[src/rtl/healthy_vec_scan_ctrl_pkg.sv]
// ============================================================================
// Module : healthy_vec_scan_ctrl_pkg
// Brief  : Shared widths and scan FSM encodings for the reference-vector ROMs.
// Rev    : 1.0
// ============================================================================
`default_nettype none

package healthy_vec_scan_ctrl_pkg;

    localparam int DEF_RAM_WIDTH  = 4;
    localparam int DEF_ADDR_BITS  = 6;
    localparam int DEF_VEC_LEN    = 64;
    localparam int DEF_FEAT_WIDTH = 8;
    localparam int DEF_ACC_WIDTH  = 18;

    typedef enum logic [1:0] {
        IDLE = 2'd0,
        RUN  = 2'd1,
        DONE = 2'd2
    } scan_state_t;

endpackage

`default_nettype wire

[src/rtl/healthy_vec_scan_ctrl_vec_mac_acc.sv]
// ============================================================================
// Module : vec_mac_acc
// Brief  : Unsigned multiply-accumulate register with synchronous clear/enable.
// Rev    : 1.0
// ============================================================================
`default_nettype none

module vec_mac_acc
    import healthy_vec_scan_ctrl_pkg::*;
#(
    parameter int A_WIDTH   = DEF_FEAT_WIDTH,
    parameter int B_WIDTH   = DEF_RAM_WIDTH,
    parameter int ACC_WIDTH = DEF_ACC_WIDTH
) (
    input  logic                 clk,
    input  logic                 rst_n,
    input  logic                 clear,
    input  logic                 en,
    input  logic [A_WIDTH-1:0]   a,
    input  logic [B_WIDTH-1:0]   b,
    output logic [ACC_WIDTH-1:0] acc,
    output logic [ACC_WIDTH-1:0] sum
);

    logic [ACC_WIDTH-1:0] product;

    // Accumulator is sized so the running sum can never wrap.
    assign product = ACC_WIDTH'(a) * ACC_WIDTH'(b);
    assign sum     = acc + product;

    always_ff @(posedge clk or negedge rst_n) begin
        if (!rst_n) begin
            acc <= '0;
        end else if (clear) begin
            acc <= '0;
        end else if (en) begin
            acc <= sum;
        end
    end

endmodule

`default_nettype wire

[src/rtl/healthy_vec_scan_ctrl.sv]
// ============================================================================
// Module : healthy_vec_scan_ctrl
// Brief  : Walks the healthy-reference ROM in lockstep with the feature stream
//          and emits one dot-product similarity score per scan.
// Rev    : 1.0
// ============================================================================
`default_nettype none

module healthy_vec_scan_ctrl
    import healthy_vec_scan_ctrl_pkg::*;
#(
    parameter int RAM_WIDTH  = DEF_RAM_WIDTH,
    parameter int ADDR_BITS  = DEF_ADDR_BITS,
    parameter int VEC_LEN    = DEF_VEC_LEN,
    parameter int FEAT_WIDTH = DEF_FEAT_WIDTH,
    parameter int ACC_WIDTH  = DEF_ACC_WIDTH
) (
    input  logic                  clk,
    input  logic                  rst_n,
    input  logic                  start,
    input  logic                  abort,
    input  logic                  feat_valid,
    input  logic [FEAT_WIDTH-1:0] feat_data,
    output logic                  feat_ready,
    output logic [ADDR_BITS-1:0]  rom_addr,
    input  logic [RAM_WIDTH-1:0]  rom_data,
    output logic                  busy,
    output logic                  score_valid,
    output logic [ACC_WIDTH-1:0]  score
);

    localparam logic [ADDR_BITS-1:0] LAST_IDX = ADDR_BITS'(VEC_LEN - 1);

    scan_state_t          state;
    scan_state_t          next_state;
    logic [ADDR_BITS-1:0] idx;
    logic [ACC_WIDTH-1:0] mac_acc;
    logic [ACC_WIDTH-1:0] mac_sum;
    logic                 beat;
    logic                 last_beat;
    logic                 mac_clear;
    logic                 mac_en;
    logic                 idx_clear;
    logic                 idx_inc;
    logic                 score_load;

    assign beat      = feat_valid & feat_ready;
    assign last_beat = beat & (idx == LAST_IDX);

    always_ff @(posedge clk or negedge rst_n) begin
        if (!rst_n) begin
            state <= IDLE;
        end else begin
            state <= next_state;
        end
    end

    always_comb begin
        next_state = state;
        mac_clear  = 1'b0;
        mac_en     = 1'b0;
        idx_clear  = 1'b0;
        idx_inc    = 1'b0;
        score_load = 1'b0;
        case (state)
            IDLE: begin
                // start takes priority over a simultaneous abort here
                if (start) begin
                    next_state = RUN;
                    mac_clear  = 1'b1;
                    idx_clear  = 1'b1;
                end
            end
            RUN: begin
                if (abort) begin
                    next_state = IDLE;
                    mac_clear  = 1'b1;
                    idx_clear  = 1'b1;
                end else if (last_beat) begin
                    next_state = DONE;
                    mac_en     = 1'b1;
                    idx_clear  = 1'b1;
                    score_load = 1'b1;
                end else if (beat) begin
                    mac_en  = 1'b1;
                    idx_inc = 1'b1;
                end
            end
            DONE: begin
                next_state = IDLE;
            end
            default: begin
                next_state = IDLE;
            end
        endcase
    end

    always_ff @(posedge clk or negedge rst_n) begin
        if (!rst_n) begin
            idx   <= '0;
            score <= '0;
        end else begin
            if (idx_clear) begin
                idx <= '0;
            end else if (idx_inc) begin
                idx <= idx + ADDR_BITS'(1);
            end
            if (score_load) begin
                score <= mac_sum;
            end
        end
    end

    vec_mac_acc #(
        .A_WIDTH   (FEAT_WIDTH),
        .B_WIDTH   (RAM_WIDTH),
        .ACC_WIDTH (ACC_WIDTH)
    ) u_mac (
        .clk   (clk),
        .rst_n (rst_n),
        .clear (mac_clear),
        .en    (mac_en),
        .a     (feat_data),
        .b     (rom_data),
        .acc   (mac_acc),
        .sum   (mac_sum)
    );

    assign rom_addr    = idx;
    assign feat_ready  = (state == RUN);
    assign busy        = (state == RUN);
    assign score_valid = (state == DONE);

endmodule

`default_nettype wire

[config.mk]
export PLATFORM = ihp-sg13g2
export DESIGN_NAME = healthy_vec_scan_ctrl
export DESIGN_NICKNAME = d
export VERILOG_FILES = /design/src/rtl/healthy_vec_scan_ctrl_pkg.sv /design/src/rtl/healthy_vec_scan_ctrl_vec_mac_acc.sv /design/src/rtl/healthy_vec_scan_ctrl.sv
export SDC_FILE = /design/constraint.sdc
export NUM_CORES = 1
export LEC_CHECK = 0
export BUFFER_PORTS_ARGS = -buffer_cell sg13g2_buf_2
export CAP_MARGIN = 20
export CORE_MARGIN = 35
export CORE_UTILIZATION = 54
export DETAILED_ROUTE_END_ITERATION = 8
export PLACE_DENSITY = 0.74
export SETUP_SLACK_MARGIN = 0.02
export SLEW_MARGIN = 20
export SYNTH_ARGS = -nofsm -noshare
export SYNTH_HDL_FRONTEND = slang
export SYNTH_SLANG_ARGS = --single-unit
[constraint.sdc]
create_clock -name clk -period 5.6 [get_ports clk]
set_clock_uncertainty 0.1 [all_clocks]
set_input_delay 1.68 -clock clk [delete_from_list [all_inputs] [get_ports clk]]
set_output_delay 1.68 -clock clk [all_outputs]
set_load 0.01 [all_outputs]
[ihp-sg13g2_excerpts/config.mk]
# Some lines of ihp-sg13g2/config.mk
# A value set with ?= is a default, which the design's own settings replace.
export DONT_USE_CELLS += \
sg13g2_lgcp_1 \
sg13g2_sighold \
sg13g2_slgcp_1 \
sg13g2_dfrbp_2
export MIN_ROUTING_LAYER    ?= Metal2
export MAX_ROUTING_LAYER    ?= Metal5
[ihp-sg13g2_excerpts/tech.lef]
# Some lines of ihp-sg13g2/lef/sg13g2_tech.lef
LAYER Metal1
  TYPE ROUTING ;
  DIRECTION HORIZONTAL ;
  PITCH 0.42 ;
  WIDTH 0.16 ;
END Metal1
LAYER Metal2
  TYPE ROUTING ;
  DIRECTION VERTICAL ;
  PITCH 0.48 ;
  WIDTH 0.20 ;
END Metal2
LAYER Metal3
  TYPE ROUTING ;
  DIRECTION HORIZONTAL ;
  PITCH 0.42 ;
  WIDTH 0.20 ;
END Metal3
LAYER Metal4
  TYPE ROUTING ;
  DIRECTION VERTICAL ;
  PITCH 0.48 ;
  WIDTH 0.20 ;
END Metal4
LAYER Metal5
  TYPE ROUTING ;
  DIRECTION HORIZONTAL ;
  PITCH 0.42 ;
  WIDTH 0.20 ;
END Metal5
# Some lines of ihp-sg13g2/lef/sg13g2_stdcell.lef
SITE CoreSite
  CLASS CORE ;
  SIZE 0.48 BY 3.78 ;
END CoreSite
[ihp-sg13g2_excerpts/setRC.tcl]
# Some lines of ihp-sg13g2/setRC.tcl
# kohm/um and pF/um, for estimates until the routed wires are extracted.
set_layer_rc -layer Metal2 -resistance 2.53519E-03 -capacitance 1.69121E-04
set_layer_rc -layer Metal3 -resistance 1.54329E-03 -capacitance 1.82832E-04
set_layer_rc -layer Metal4 -resistance 6.31424E-04 -capacitance 1.66454E-04
set_layer_rc -layer Metal5 -resistance 6.84051E-04 -capacitance 8.57431E-05
set_wire_rc -signal -resistance 2.07259E-03 -capacitance 1.73072E-04
set_wire_rc -clock -resistance 2.48603E-03 -capacitance 1.44812E-04
[ihp-sg13g2_excerpts/cells.lib]
/* An excerpt, not the whole library; the values are those that the flow read. It holds, for a
   selection of cell families, the type with the most total area after synthesis. It also covers
   part of the worst setup path after layout. Delay tables are given for some arcs of that path. Of
   an arc's conditions, only those that set its delay on the path are kept. Further tables are
   examples, with their first few index points only. Other cells, attributes and tables are omitted.
   */
/* ihp-sg13g2/lib/sg13g2_stdcell_typ_1p20V_25C.lib */
library (sg13g2_stdcell_typ_1p20V_25C) {
  delay_model : table_lookup;
  capacitive_load_unit (1,pf);
  leakage_power_unit : "1pW";
  time_unit : "1ns";
  voltage_unit : "1V";
  nom_temperature : 25;
  nom_voltage : 1.2;
  operating_conditions (sg13g2_stdcell_typ_1p20V_25C) {
    process : 1;
    temperature : 25;
    voltage : 1.2;
  }
  power_lut_template (POWER_7x7ds1) {
    variable_1 : input_transition_time;
    variable_2 : total_output_net_capacitance;
  }
  lu_table_template (TIMING_DELAY_7x7ds1) {
    variable_1 : input_net_transition;
    variable_2 : total_output_net_capacitance;
  }
  power_lut_template (passive_POWER_7x1ds1) {
    variable_1 : input_transition_time;
  }
  cell (sg13g2_dfrbpq_1) {
    area : 48.9888;
    cell_leakage_power : 510.516;
    pin (Q) {
      direction : "output";
      function : "IQ";
    }
    pin (CLK) {
      direction : "input";
      capacitance : 0.00276968;
      internal_power () {
        rise_power (passive_POWER_7x1ds1) {
          index_1 ("0.0186, 0.0966, 0.174");
          values ( \
            "0.0110468, 0.0106605, 0.0106869" \
          );
        }
      }
    }
    pin (D) {
      direction : "input";
      capacitance : 0.00141962;
    }
    pin (RESET_B) {
      direction : "input";
      capacitance : 0.00508666;
    }
    ff (IQ,IQN) {
      clear : "RESET_B'";
      clocked_on : "CLK";
      next_state : "D";
    }
  }
  cell (sg13g2_nand2_1) {
    area : 7.2576;
    cell_leakage_power : 81.2456;
    pin (Y) {
      direction : "output";
      function : "!(A*B)";
    }
    pin (A) {
      direction : "input";
      capacitance : 0.00288593;
    }
    pin (B) {
      direction : "input";
      capacitance : 0.00297812;
    }
  }
  cell (sg13g2_nand2_2) {
    area : 10.8864;
    pin (Y) {
      direction : "output";
      function : "!(A*B)";
      timing () {
        related_pin : "A";
        timing_sense : negative_unate;
        timing_type : combinational;
        cell_fall (TIMING_DELAY_7x7ds1) {
          index_1 ("0.0186, 0.0966, 0.174, 0.3294, 0.6408, 1.263, 2.5074");
          index_2 ("0.001, 0.0468, 0.078, 0.1296, 0.216, 0.36, 0.6");
          values ( \
            "0.027759, 0.128487, 0.194985, 0.3049, 0.488909, 0.795165, 1.30555", \
            "0.0486642, 0.169885, 0.237191, 0.347275, 0.531201, 0.837848, 1.34838", \
            "0.0604594, 0.205843, 0.277278, 0.388975, 0.572965, 0.879277, 1.39052", \
            "0.0763355, 0.262417, 0.345925, 0.467489, 0.655471, 0.962134, 1.4726", \
            "0.099341, 0.346731, 0.452737, 0.598365, 0.809961, 1.12933, 1.64114", \
            "0.131764, 0.467953, 0.607116, 0.796369, 1.05556, 1.42464, 1.97195", \
            "0.178595, 0.631576, 0.82412, 1.07624, 1.41814, 1.88283, 2.53313" \
          );
        }
      }
    }
    pin (A) {
      direction : "input";
      capacitance : 0.00559162;
    }
    pin (B) {
      direction : "input";
      capacitance : 0.00571313;
    }
  }
  cell (sg13g2_o21ai_1) {
    area : 9.072;
    pin (Y) {
      direction : "output";
      function : "!((A1+A2)*B1)";
      timing () {
        related_pin : "B1";
        timing_sense : negative_unate;
        timing_type : combinational;
        when : "(!A1 * A2)";
        cell_fall (TIMING_DELAY_7x7ds1) {
          index_1 ("0.0186, 0.0966, 0.174, 0.3294, 0.6408, 1.263, 2.5074");
          index_2 ("0.001, 0.0234, 0.039, 0.0648, 0.108, 0.18, 0.3");
          values ( \
            "0.0305325, 0.125421, 0.189685, 0.295857, 0.473533, 0.769475, 1.2627", \
            "0.0513187, 0.164905, 0.230136, 0.336448, 0.514298, 0.81075, 1.30396", \
            "0.0623565, 0.198658, 0.268314, 0.376429, 0.554242, 0.850408, 1.34397", \
            "0.0764785, 0.250706, 0.332275, 0.450627, 0.633447, 0.929889, 1.42266", \
            "0.0946925, 0.325776, 0.429484, 0.57201, 0.778373, 1.08925, 1.58432", \
            "0.116567, 0.429012, 0.565673, 0.750947, 1.00547, 1.36629, 1.89842", \
            "0.139551, 0.558188, 0.747135, 0.995308, 1.33004, 1.78661, 2.42144" \
          );
        }
      }
    }
    pin (A1) {
      direction : "input";
      capacitance : 0.00337155;
    }
    pin (A2) {
      direction : "input";
      capacitance : 0.0033406;
    }
    pin (B1) {
      direction : "input";
      capacitance : 0.00320963;
    }
  }
  cell (sg13g2_xnor2_1) {
    area : 14.5152;
    cell_leakage_power : 194.767;
    pin (Y) {
      direction : "output";
      function : "!(A^B)";
      internal_power () {
        related_pin : "B";
        rise_power (POWER_7x7ds1) {
          index_1 ("0.0186, 0.0966");
          index_2 ("0.001, 0.0234");
          values ( \
            "0.00795466, 0.0079216", \
            "0.00761747, 0.00777512" \
          );
        }
      }
    }
    pin (A) {
      direction : "input";
      capacitance : 0.00562179;
    }
    pin (B) {
      direction : "input";
      capacitance : 0.00508831;
    }
  }
  cell (sg13g2_xor2_1) {
    area : 14.5152;
    pin (X) {
      direction : "output";
      function : "(A^B)";
      timing () {
        related_pin : "A";
        timing_sense : non_unate;
        timing_type : combinational;
        cell_fall (TIMING_DELAY_7x7ds1) {
          index_1 ("0.0186, 0.0966, 0.174, 0.3294, 0.6408, 1.263, 2.5074");
          index_2 ("0.001, 0.0234, 0.039, 0.0648, 0.108, 0.18, 0.3");
          values ( \
            "0.0442517, 0.138955, 0.203047, 0.308516, 0.485117, 0.778595, 1.26784", \
            "0.0733045, 0.176361, 0.240873, 0.346497, 0.523016, 0.817126, 1.30596", \
            "0.0923282, 0.208669, 0.275815, 0.382617, 0.559262, 0.853101, 1.34247", \
            "0.118799, 0.262004, 0.336922, 0.450603, 0.630615, 0.925128, 1.41487", \
            "0.154681, 0.345618, 0.437192, 0.567401, 0.763574, 1.06858, 1.56023", \
            "0.201595, 0.469382, 0.588273, 0.752501, 0.985054, 1.32551, 1.84362", \
            "0.266213, 0.638315, 0.806683, 1.02747, 1.32559, 1.73985, 2.33339" \
          );
        }
      }
    }
    pin (A) {
      direction : "input";
      capacitance : 0.00574527;
    }
    pin (B) {
      direction : "input";
      capacitance : 0.00513561;
    }
  }
}
## The excerpt's cells in the synthesized netlist

Instances and area:

| cell | count | total area (µm²) |
|---|---|---|
| dfrbpq_1 | 44 | 2155.5 |
| xnor2_1 | 54 | 783.8 |
| nand2_1 | 84 | 609.6 |
| o21ai_1 | 66 | 598.8 |
| xor2_1 | 15 | 217.7 |
| nand2_2 | 2 | 21.8 |
| types not in the excerpt (29) | 302 | 3026.0 |
| all cells | 567 | 7413.2 |

## Worst setup path after layout, arc by arc

With extracted wires. A load is pins plus wire; the timer also models wire resistance, so a delay can differ from the table's value at that load.

- Kind: in2reg
- Arrival at the input port: 1.6800 ns

Arc by arc:

| cell | pins | transitions | input wire delay (ns) | slew at the input (ns) | fanout | output load (pF) | arc delay (ns) |
|---|---|---|---|---|---|---|---|
| buf_2 | A to X | rise to rise | 0.0001 | 0.0001 | 5 | 0.0218 | 0.0788 |
| buf_1 | A to X | rise to rise | 0.0004 | 0.0536 | 6 | 0.0255 | 0.1363 |
| a21oi_1 | A1 to Y | rise to fall | 0.0002 | 0.1101 | 1 | 0.0037 | 0.0853 |
| or3_1 | B to X | fall to fall | 0.0000 | 0.0568 | 1 | 0.0035 | 0.1503 |
| a221oi_1 | A2 to Y | fall to rise | 0.0000 | 0.0352 | 5 | 0.0263 | 0.3506 |
| xor2_1 | A to X | rise to fall | 0.0004 | 0.3816 | 8 | 0.0349 | 0.3329 |
| and2_1 | B to X | fall to fall | 0.0005 | 0.2526 | 2 | 0.0080 | 0.1566 |
| a22oi_1 | A1 to Y | fall to rise | 0.0001 | 0.0405 | 2 | 0.0107 | 0.1195 |
| a21oi_1 | A2 to Y | rise to fall | 0.0002 | 0.1304 | 1 | 0.0038 | 0.0945 |
| o21ai_1 | A2 to Y | fall to rise | 0.0000 | 0.0693 | 3 | 0.0119 | 0.1560 |
| nand3_1 | B to Y | rise to fall | 0.0002 | 0.1503 | 6 | 0.0234 | 0.2447 |
| a21o_2 | A1 to X | fall to fall | 0.0002 | 0.2145 | 3 | 0.0124 | 0.1989 |
| o21ai_1 | A2 to Y | fall to rise | 0.0001 | 0.0453 | 5 | 0.0230 | 0.2254 |
| nand2_2 | A to Y | rise to fall | 0.0001 | 0.2523 | 1 | 0.0049 | 0.0827 |
| a221oi_1 | B1 to Y | fall to rise | 0.0000 | 0.0622 | 4 | 0.0154 | 0.2407 |
| o21ai_1 | B1 to Y | rise to fall | 0.0001 | 0.2545 | 4 | 0.0143 | 0.1619 |
| a22oi_1 | B1 to Y | fall to rise | 0.0001 | 0.1337 | 6 | 0.0330 | 0.2972 |
| or4_1 | D to X | rise to rise | 0.0005 | 0.3050 | 1 | 0.0080 | 0.1678 |
| nand3_1 | B to Y | rise to fall | 0.0001 | 0.0499 | 1 | 0.0039 | 0.0819 |

- Data arrival time: 5.0454 ns
- Data required time: 5.6033 ns
- Slack: 0.5579 ns

==> run_results.csv <==
group,metric,value,unit
detailed_routing,wl_per_cell,22.81,um
worst_hold_path,hold_class,"reg2reg",
cts,cts_buffers,9,
sta,setup_viol,0,
sta,relSlewSlack,82.29,%
yosys,synth-warning-count,1,
detailed_routing,firstDrtPassIters,4,
cts,cts.htree.levels,3,
yosys,synth.top_cells.by_count,"nand2_1, o21ai_1, xnor2_1",
sta,fin_crit,5042,ps
yosys,synthFlopType,"dfrbpq_1",
detailed_routing,wl_metal4,446,um
power_and_ir_drop,netSwitchingFraction,28.65,%
power_and_ir_drop,p_per_area,110.6,nW/um2
yosys,synth_cells,567,
setup_path,cp.arrival,5050,ps
outcome,status,"completed",
setup_path,path_class,"in2reg",
sta,worstMarginPinSlew,444.0,ps
yosys,synth_area_leader_cell,"dfrbpq_1",
power_and_ir_drop,clockPowerShare,15.8,%
cts,postCtsResizedCells,0,
yosys,synth_fp_nets,584,
power_and_ir_drop,p_sw,0.0002439,W
floorplanning,die_x,187.2,um
flow_run,cap_violations,0,
place,hpwlAfterDp,11460,um
sta,fanout_violations,0,
cts,clk_pin_slew_worst_paths,40,ps
floorplanning,start_util,55.82,%
floorplanning,core_area,13280,um2
global_routing,grt_pass1_wl,22820,um
floorplanning,tapCellCount,0,
finish,final_net_count,629,
cts,clock_latency,230,ps
setup_path,end_kind,"flip-flop",
sta,fmax,198.3,MHz
cts,cts_tree,"done",
global_routing,gr-total-overflow,0,
global_routing,grt_pass1_vias,3855,
setup_path,cp.required,5600,ps
global_routing,grt_max_degree,9,
yosys,avgSynthCellArea,13.08,um2
sta,rsz0062_at_grt,"false",
power_and_ir_drop,leakage,380.9,nW
finish,drive_gt1_share,9.446,%
cts,hold_buffers,0,
yosys,synthTopCellsByArea,"dfrbpq_1, xnor2_1, nand2_1",
detailed_routing,wl_metal2,8177,um
detailed_routing,route.vias.total,3860,
yosys,synth-seq-area-share,29.08,%
yosys,synth-seq-cells,44,
yosys,ys_types,35,
setup_path,start_kind,"primary input",
floorplanning,die_y,187.2,um
power_and_ir_drop,vdd_drop_max,0.001428,V
place,io_buffers,43,
floorplanning,io_pins,44,
yosys,yosys.cell_count.top_type,"nand2_1",
power_and_ir_drop,seqPwrFrac,53.4,%
place,gp_congestion,0.4887,
cts,cts_root_buf,"buf_4",
detailed_routing,metal3_length,5381,um
cts,clk_path_buf_depth,2,
yosys,synthDominantCellAreaShare,29.08,%
detailed_routing,vias_per_cell,6.287,
power_and_ir_drop,comb_power_share,30.9,%
finish,diodes,0,
detailed_routing,drt-total-wl,14010,um
finish,syn_to_final_growth,3.793,%
power_and_ir_drop,p_int,0.0006071,W
yosys,synthesis.area,7414,um2
global_routing,grt_usage,5.389,%
floorplanning,rows,30,
sta,fin_crit_sh,90.04,%
detailed_routing,drt_first_iter_violations,220,
sta,finalHoldViolCount,0,
sta,setup_tns,0,ps
detailed_routing,drtAntennaViolNets,0,
power_and_ir_drop,p_total,0.0008513,W
floorplanning,dieArea,35030,um2
detailed_routing,drc,0,
cts,cts_setup_buffers,0,
cts,numClockSinks,44,
sta,slew_violations,0,
setup_path,crit_path_max_fanout,8,
global_routing,antenna_found_initial,0,
[stage by stage]
| step | hold slack (ps) | utilization (%) | area (um2) | cells | setup WS, ps |
|---|---|---|---|---|---|
| 3_5_place_dp | 174.6 | 56.79 | 7542 | 601 | 373.2 |
| 5_1_grt | 203.5 | 57.94 | 7695 | 614 | 192.2 |
| 4_1_cts | 187.5 | 57.94 | 7695 | 614 | 594.8 |
| 3_3_place_gp | 172.3 | 56.79 | 7542 | 601 | 558.4 |
| 6_report | 186.0 | 57.94 | 7695 | 614 | 557.9 |
| 2_1_floorplan | 166.2 | - | 7414 | 567 | 1158 |
[area by class of cell]
class	instances	area [um2]
fill	760	5587
multi-input combinational	450	4578
sequential	44	2156
timing repair buffer	81	665.9
inverter	26	143.3
clock buffer	9	130.6
clock inverter	4	21.77
[power by group through the flow]
| stage | clock network [W] | logic [W] | registers, W |
|---|---|---|---|
| finish | 0.000134 | 0.000263 | 0.000454 |
| global route | 0.000150 | 0.000292 | 0.000455 |
| CTS | 0.000138 | 0.000262 | 0.000454 |
| detailed placement | 0 | 0.000260 | 0.000460 |
| global placement | 0 | 0.000254 | 0.000460 |
| floorplan | 0 | 0.000222 | 0.000453 |
[flip-flops by register name, summed over array words and instances (netlist names)]
signal / cells
u_mac.acc: 18
state: 2
score: 18
rom_addr: 6
[cells in the final DEF (no fill, tap or decap), types with 9 or more instances in the layout]
cell type,n
buf_4,9
nor3_1,14
inv_1,29
xor2_1,15
nand3_1,13
nor2_1,28
dfrbpq_1,44
nand4_1,12
buf_1,38
nand2_1,84
nor2b_1,10
xnor2_1,54
a221oi_1,10
buf_2,43
and2_1,23
a22oi_1,12
a21o_1,17
o21ai_1,66
a21oi_1,42
[worst paths after layout]
path | cells after the start | to | startpoint | slack [ps]
hold reg to reg | 2 | score[7]$_DFFE_PN0P_ | score[7]$_DFFE_PN0P_ | 190
hold / removal | 2 | score[7]$_DFFE_PN0P_ | score[7]$_DFFE_PN0P_ | 190
setup / recovery | 19 | score[17]$_DFFE_PN0P_ | feat_data[2] | 560
max in group asynchronous | 5 | u_mac.acc[13]$_DFFE_PN0P_ | rst_n | 3010
setup reg to reg | 17 | score[17]$_DFFE_PN0P_ | u_mac.acc[0]$_DFFE_PN0P_ | 2400
min in group asynchronous | 1 | rom_addr[1]$_DFFE_PN0P_ | rst_n | 1550
[logic make-up (layout without fill, tap and decap cells)]
logic type / after synthesis / after routing / share of synthesized area, %
muxes: 7 / 7 / 1.713
buffers and inverters: 73 / 120 / 9.178
AOI/OAI and AO/OA: 149 / 149 / 20.23
xor gates and xnor gates: 69 / 69 / 13.51
DFF: 44 / 44 / 29.08
and+or+nand+nor: 225 / 225 / 26.29
[layer usage]
metal	vias up	GRT usage [%]	share of wire (%)
Metal1	2052	-	-
Metal2	1714	14.45	58
Metal3	94	7.754	38
Metal4	0	0.08926	3.2
Metal5	-	0	0
[critical path: stages]
cell      delay [ps]
buf_2             80
buf_1            140
a21oi_1           90
or3_1            150
a221oi_1         350
xor2_1           330
and2_1           160
a22oi_1          120
a21oi_1           90
o21ai_1          160
nand3_1          240
a21o_2           200
o21ai_1          230
nand2_2           80
a221oi_1         240
o21ai_1          160
a22oi_1          300
or4_1            170
nand3_1           80
No activity file was read; power rests on OpenSTA's default activity.
